File: src/rtl/gumnut_data_mem_responder.sv
// gumnut_data_mem_responder
//
// Wishbone-classic responder for the Gumnut data bus. It owns the data RAM.
// It inserts WAIT_CYCLES wait states after a request, then terminates the
// transfer with a one-cycle ack. Read data comes from a register.
//
// Ports:
//   clk         - clock, all state changes on the rising edge
//   rst         - synchronous active-high reset
//   data_cyc_i  - bus cycle in progress
//   data_stb_i  - transfer strobe (request = cyc & stb)
//   data_we_i   - 1 = write, 0 = read, sampled with the request
//   data_adr_i  - word address, sampled with the request
//   data_dat_i  - write data, sampled with the request
//   data_dat_o  - registered read data, valid while data_ack_o = 1
//   data_ack_o  - transfer complete, one cycle wide
//   data_err_o  - error termination (only with DATA_MEM_ERR_EN)
//
// Optional feature macro: DATA_MEM_ERR_EN.
// When it is defined, an address >= DEPTH terminates with data_err_o
// instead of data_ack_o. No RAM write occurs and the read data is zero.
// When it is not defined, out-of-range addresses alias onto the RAM.

module gumnut_data_mem_responder #(
  parameter int DATA_W      = 8,
  parameter int ADDR_W      = 8,
  parameter int DEPTH       = 256,
  parameter int WAIT_CYCLES = 0
) (
  input  logic              clk,
  input  logic              rst,
  input  logic              data_cyc_i,
  input  logic              data_stb_i,
  input  logic              data_we_i,
  input  logic [ADDR_W-1:0] data_adr_i,
  input  logic [DATA_W-1:0] data_dat_i,
  output logic [DATA_W-1:0] data_dat_o,
  output logic              data_ack_o
`ifdef DATA_MEM_ERR_EN
  ,
  output logic              data_err_o
`endif
);

  localparam int IDX_W = (DEPTH > 1) ? $clog2(DEPTH) : 1;

  typedef enum logic [1:0] {
    S_IDLE,
    S_WAIT,
    S_ACK
  } state_t;

  state_t             state_q, state_d;
  logic [3:0]         cnt_q, cnt_d;
  logic               we_q;
  logic [IDX_W-1:0]   idx_q;
  logic [DATA_W-1:0]  dat_q;
  logic [DATA_W-1:0]  mem [DEPTH];

  logic               req;
  logic               in_idle;
  logic               enter_ack;
  logic               we_eff;
  logic [IDX_W-1:0]   idx_eff;
  logic [DATA_W-1:0]  dat_eff;
  logic               err_eff;

  assign req     = data_cyc_i & data_stb_i;
  assign in_idle = (state_q == S_IDLE);

  // With zero wait states, ACK is entered on the same edge that samples the
  // request. That edge must therefore use the live bus fields. From the
  // second cycle on, only the latched copies count.
  assign we_eff  = in_idle ? data_we_i : we_q;
  assign idx_eff = in_idle ? data_adr_i[IDX_W-1:0] : idx_q;
  assign dat_eff = in_idle ? data_dat_i : dat_q;

`ifdef DATA_MEM_ERR_EN
  localparam logic [ADDR_W:0] DEPTH_L = (ADDR_W + 1)'(DEPTH);
  logic err_q;
  logic adr_oor;
  assign adr_oor = ({1'b0, data_adr_i} >= DEPTH_L);
  assign err_eff = in_idle ? adr_oor : err_q;
`else
  assign err_eff = 1'b0;
`endif

  // Next-state logic. ACK always falls back to IDLE. This guarantees an
  // idle cycle between transfers, so a strobe held high cannot double-ack.
  always_comb begin
    state_d = state_q;
    cnt_d   = cnt_q;
    case (state_q)
      S_IDLE: begin
        if (req) begin
          if (WAIT_CYCLES == 0) begin
            state_d = S_ACK;
          end else begin
            state_d = S_WAIT;
            cnt_d   = 4'(WAIT_CYCLES - 1);
          end
        end
      end
      S_WAIT: begin
        if (!req) begin
          state_d = S_IDLE;
        end else if (cnt_q == 4'd0) begin
          state_d = S_ACK;
        end else begin
          cnt_d = cnt_q - 4'd1;
        end
      end
      S_ACK: begin
        state_d = S_IDLE;
      end
      default: begin
        state_d = S_IDLE;
      end
    endcase
  end

  assign enter_ack = (state_d == S_ACK);

  always_ff @(posedge clk) begin
    if (rst) begin
      state_q <= S_IDLE;
      cnt_q   <= 4'd0;
    end else begin
      state_q <= state_d;
      cnt_q   <= cnt_d;
    end
  end

  // Request fields are captured only in IDLE. Changes the master makes
  // mid-transfer are ignored.
  always_ff @(posedge clk) begin
    if (rst) begin
      we_q  <= 1'b0;
      idx_q <= '0;
      dat_q <= '0;
    end else if (in_idle && req) begin
      we_q  <= data_we_i;
      idx_q <= data_adr_i[IDX_W-1:0];
      dat_q <= data_dat_i;
    end
  end

`ifdef DATA_MEM_ERR_EN
  always_ff @(posedge clk) begin
    if (rst) begin
      err_q <= 1'b0;
    end else if (in_idle && req) begin
      err_q <= adr_oor;
    end
  end

  assign data_ack_o = (state_q == S_ACK) && !err_q;
  assign data_err_o = (state_q == S_ACK) && err_q;
`else
  assign data_ack_o = (state_q == S_ACK);
`endif

  // Read data is loaded only on the edge that enters ACK. Otherwise it
  // holds its value, so writes leave it untouched.
  always_ff @(posedge clk) begin
    if (rst) begin
      data_dat_o <= '0;
    end else if (enter_ack) begin
      if (err_eff) begin
        data_dat_o <= '0;
      end else if (!we_eff) begin
        data_dat_o <= mem[idx_eff];
      end
    end
  end

  // The RAM has no reset. A write still in flight when reset hits is
  // dropped.
  always_ff @(posedge clk) begin
    if (!rst && enter_ack && we_eff && !err_eff) begin
      mem[idx_eff] <= dat_eff;
    end
  end

endmodule

File: config.mk
export PLATFORM = asap7
export DESIGN_NAME = gumnut_data_mem_responder
export DESIGN_NICKNAME = d
export VERILOG_FILES = /design/src/rtl/gumnut_data_mem_responder.sv
export SDC_FILE = /design/constraint.sdc
export NUM_CORES = 2
export LEC_CHECK = 0
export BUFFER_PORTS_ARGS = -buffer_cell BUFx2_ASAP7_75t_R
export CORE_MARGIN = 1.2
export CORE_UTILIZATION = 54
export CORNER = TC
export CTS_BUF_LIST = BUFx4_ASAP7_75t_R BUFx8_ASAP7_75t_R BUFx16f_ASAP7_75t_R
export DETAILED_ROUTE_END_ITERATION = 7
export PLACE_DENSITY_LB_ADDON = 0.2
export SETUP_SLACK_MARGIN = 50.0
export SLEW_MARGIN = 15
export SYNTH_ARGS = -nofsm -noshare
export SYNTH_HDL_FRONTEND = slang
export SYNTH_SLANG_ARGS = --single-unit
export TNS_END_PERCENT = 20
File: constraint.sdc
# times in ps, capacitances in fF
create_clock -name clk -period 390 [get_ports clk]
set_clock_uncertainty 5 [all_clocks]
set_input_delay 97.5 -clock clk [delete_from_list [all_inputs] [get_ports clk]]
set_output_delay 97.5 -clock clk [all_outputs]
set_load 1 [all_outputs]
==> implementation parameters <==
Parameter                              Value

Clock network
  Clock edge transition at the registers on the reported setup and hold paths ... between 15 and 20 ps
  Clock Sinks ... roughly 2100
  H-Tree Level Count ... 3
  Insertion delay to the later sink of the worst-skew pair ... 106 ps
  CTS Buf Count ... around 110
  Clock root buffer ... BUFx16f_ASAP7_75t_R
  CTS tree ... built
  Maximum count of clock buffers along a single path ... 3

Critical path
  R2r setup slk ... -106 ps
  Data required time at the worst endpoint ... around 480 ps
  Cell breakdown of the critical path ... NAND2x2 > BUFx6f > NOR2x2 > AOI21x1 > BUFx6f > NAND2x2 > BUFx6f > OA33x2 > AO33x2 > OR3x1 > AO221x2 > OA31x2
  Kind of cell adding the most delay to the critical path ... compound AO/OA/AOI/OAI gates
  Start-to-end type of the worst setup path ... reg -> reg
  Cell at the slowest stage of the critical path ... DFFHQNx2_ASAP7_75t_R
  Number of buffer and inverter instances along the worst setup path ... 3
  Critical path fanouts, max ... 6
  Setup crit end kind ... flip-flop
  Worst setup SP type ... flip-flop
  Data arrival time of the critical path ... ~600 ps
  Cell repeated most along the worst path ... BUFx6f_ASAP7_75t_R
  Crit-path max cell delay ... ~75 ps

Synthesis
  Post-synthesis async set-or-reset flop share ... 0
  Fraction of synthesized cell area in xor and xnor cells ... 0.0003552
  Sequential element share of the synthesized area ... 0.4475
  Simple-gate share of the synthesized area ... 0.1978
  Mapped Nets ... ~9800
  Mean instance size in the synthesized netlist ... approximately 0.14 um2
  Register bit count reported by yosys ... 2079
  Main combinational cell family by area after synthesis ... compound AO/OA/AOI/OAI gates
  Number of instances in the synthesized netlist ... approximately 9700
  Area of the mapped netlist ... ~1400 um2
  Fraction of the mapped netlist area in adder cells ... 0
  YS warnings ... 1
  Distinct cells, synth ... 36
  Complex-gate fraction of the synthesized area ... 0.2963
  Most common flop cell mapped by yosys ... DFFHQNx1_ASAP7_75t_R

Run
  Number of max-cap violations ... 0

Cells and area
  Total Nets Final ... ~10000
  Synthesis-to-layout area growth ... 10.87%
  Filler Cells Inserted ... 11770
  Most common cell after layout, fill and taps aside ... DFFHQNx1_ASAP7_75t_R
  Total inserted antenna cells ... 0
  Finished Cell Area ... ~1500 um2
  Number of standard cells in the final layout excluding fillers ... 10580
  Layout cell share with drive strength beyond 1 ... 0.4232
  Commonest cells after routing, fill and taps aside ... 2077 x DFFHQNx1_ASAP7_75t_R, 1941 x OA21x2_ASAP7_75t_R, 1855 x NAND2x1_ASAP7_75t_R

Power and ir drop
  Static leakage ... 1.641 uW
  Combinational power share ... 0.132
  Portion of total power attributed to sequential cells ... 0.499
  Pwr Total ... approximately 13000 uW
  Clock network power share ... 0.369
  Total power divided by cell area ... just under 9000 nW/um2
  Power dissipated by switching net loads ... 3264 uW
  Internal power component ... between 9000 and 10000 uW
  Peak supply drop ... between 5 and 6 mV
  Switching share of power ... 0.2511

Timing
  Max-slew violation count ... 0
  Final hold vios ... 0
  RSZ-0062 raised after global routing ... yes
  Maximum clock frequency ... 2014 MHz
  Count of endpoints failing setup in the final report ... between 2000 and 2500
  Actual slew at the worst max-slew pin ... roughly 180 ps
  Period utilization ... 1.273
  Tightest slew margin relative to the limit ... 0.4433
  Post-route minimum period ... 496.4 ps
  Worst path setup slack after routing ... -106.4 ps

Global route
  Residual overflow from global routing ... 0
  Number of global-route vias before repair ... around 80000
  Total track usage ... 0.1475
  First-pass GRT wire length ... 51070 um
  Pin count of the biggest net entering global routing ... 86

Routing
  DR WL M4 ... 4624 um
  M3 wire length ... ~18000 um
  Routed via count divided by cell count ... slightly above 9
  Total wire length ... 36030 um
  Antenna violation net count after detailed routing ... 0
  Routed M2 length ... 13130 um
  Mean routed wirelength per cell ... between 3 and 4 um
  Overall via count from detail_route ... between 90000 and 100k
  Violation count after the first detailed-route iteration ... roughly 2300
  First-pass detailed-route iteration total ... 6
  Drt drc ... 0

Place
  RePlAce Congestion ... approximately 0.61
  Placed wire-length estimate ... roughly 24000 um
  Number of buffer cells added on primary ports ... 29
  Placed Instances ... between 10000 and 15000
  Area after DPL ... between 1000 and 1500 um2

Floorplan
  Die Height ... roughly 52 um
  Area enclosed by the die boundary ... roughly 2800 um2
  Std-Cell Core Area ... about 2500 um2
  Starting density of the core ... 0.5453
  DIE WIDTH ... ~52 um
  Placement row count ... around 180
  Ports ... 30

Min path
  Tightest Hold Check Type ... in -> reg

Outcome
  Violated checks ... negative setup slack
  Status ... complete, but fails checks
## metal layers
layer | part of all wire | up-vias | GRT usage
M1 | - | 34470 | -
M2 | 0.36 | 54630 | 0.3590
M3 | 0.49 | 7001 | 0.3019
M4 | 0.13 | 475 | 0.03544
M5 | 0.018 | 8 | 0.02000
M6 | 0.00044 | 2 | 0
M7 | 0.00019 | - | 0.0002787
## sequential cells by signal, summed over array words and instances (netlist names)
| signal | cells |
|---|---|
| mem | 2048 |
| dat_q | 8 |
| data_dat_o | 8 |
| idx_q | 8 |
| cnt_q | 4 |
| state_q | 2 |
| we_q | 1 |
## cell type report
class	instances	area [um2]	share of cell area
clock buffer	160	45.49	0.03029
multi-input combinational	6683	692.5	0.4611
clock inverter	47	4.199	0.002796
inverter	16	0.7727	0.0005145
timing repair buffer	1138	139.2	0.09270
tap	461	13.44	0.008951
sequential	2079	606.3	0.4037
## power by group through the flow
stage	Combinational [uW]	Sequential [uW]	Clock (uW)
2_1_floorplan	1240	6690	0
3_3_place_gp	1630	6700	0
3_5_place_dp	1630	6700	0
4_1_cts	1670	6500	4790
5_1_grt	1760	6480	4960
6_report	1720	6490	4800
## path summary, 6_finish.rpt
kind / start / to / cells after the start
max reg2reg: state_q[1]$_SDFF_PP0_ / data_dat_o[2]$_SDFFE_PP0P_ / 12
max: state_q[1]$_SDFF_PP0_ / data_dat_o[2]$_SDFFE_PP0P_ / 12
min: data_dat_i[1] / dat_q[1]$_SDFFE_PP0P_ / 2
min reg2reg: mem[45][2]$_DFFE_PP_ / mem[45][2]$_DFFE_PP_ / 2
## cells in the mapped netlist (148+ instances only)
library cell,number,share of area
NAND2x1_ASAP7_75t_R,2087,0.13
DFFHQNx1_ASAP7_75t_R,2079,0.45
OA21x2_ASAP7_75t_R,1941,0.15
AO21x1_ASAP7_75t_R,849,0.055
BUFx2_ASAP7_75t_R,689,0.037
OAI22x1_ASAP7_75t_R,393,0.042
OA22x2_ASAP7_75t_R,284,0.031
BUFx3_ASAP7_75t_R,270,0.017
NOR2x1_ASAP7_75t_R,204,0.013
OR2x2_ASAP7_75t_R,189,0.012
AND5x1_ASAP7_75t_R,153,0.013
OR3x1_ASAP7_75t_R,148,0.0096
## kinds of logic after synthesis
group | after synthesis
xor+xnor | 3
flops | 2079
simple gates | 2982
compound gates | 3665
buf+inv | 1005
## metrics by stage
stage / worst slack (ps) / TNS, ps / hold slack, ps / utilization
2_1_floorplan: -32.80 / -1141 / 46.05 / -
3_3_place_gp: -125.3 / -141193 / 59.49 / 0.5724
3_5_place_dp: -125.7 / -147801 / 59.65 / 0.5724
4_1_cts: -102.6 / -109333 / 0.04942 / 0.5982
5_1_grt: -111.1 / -142022 / 8.979 / 0.6046
6_report: -106.4 / -124223 / 20.29 / 0.6046
## repair_timing
| item | in CTS | in global routing |
|---|---|---|
| pin swaps | 47 | 75 |
| setup buffers | 56 | 65 |
| resized for setup | 145 | 118 |
| hold buffers | 7 | 0 |
| hold endpoints to repair | 7 | 0 |
| setup endpoints to repair | 2058 | 2057 |
| gates cloned | 17 | 22 |
(Power assumes the default switching activity.)
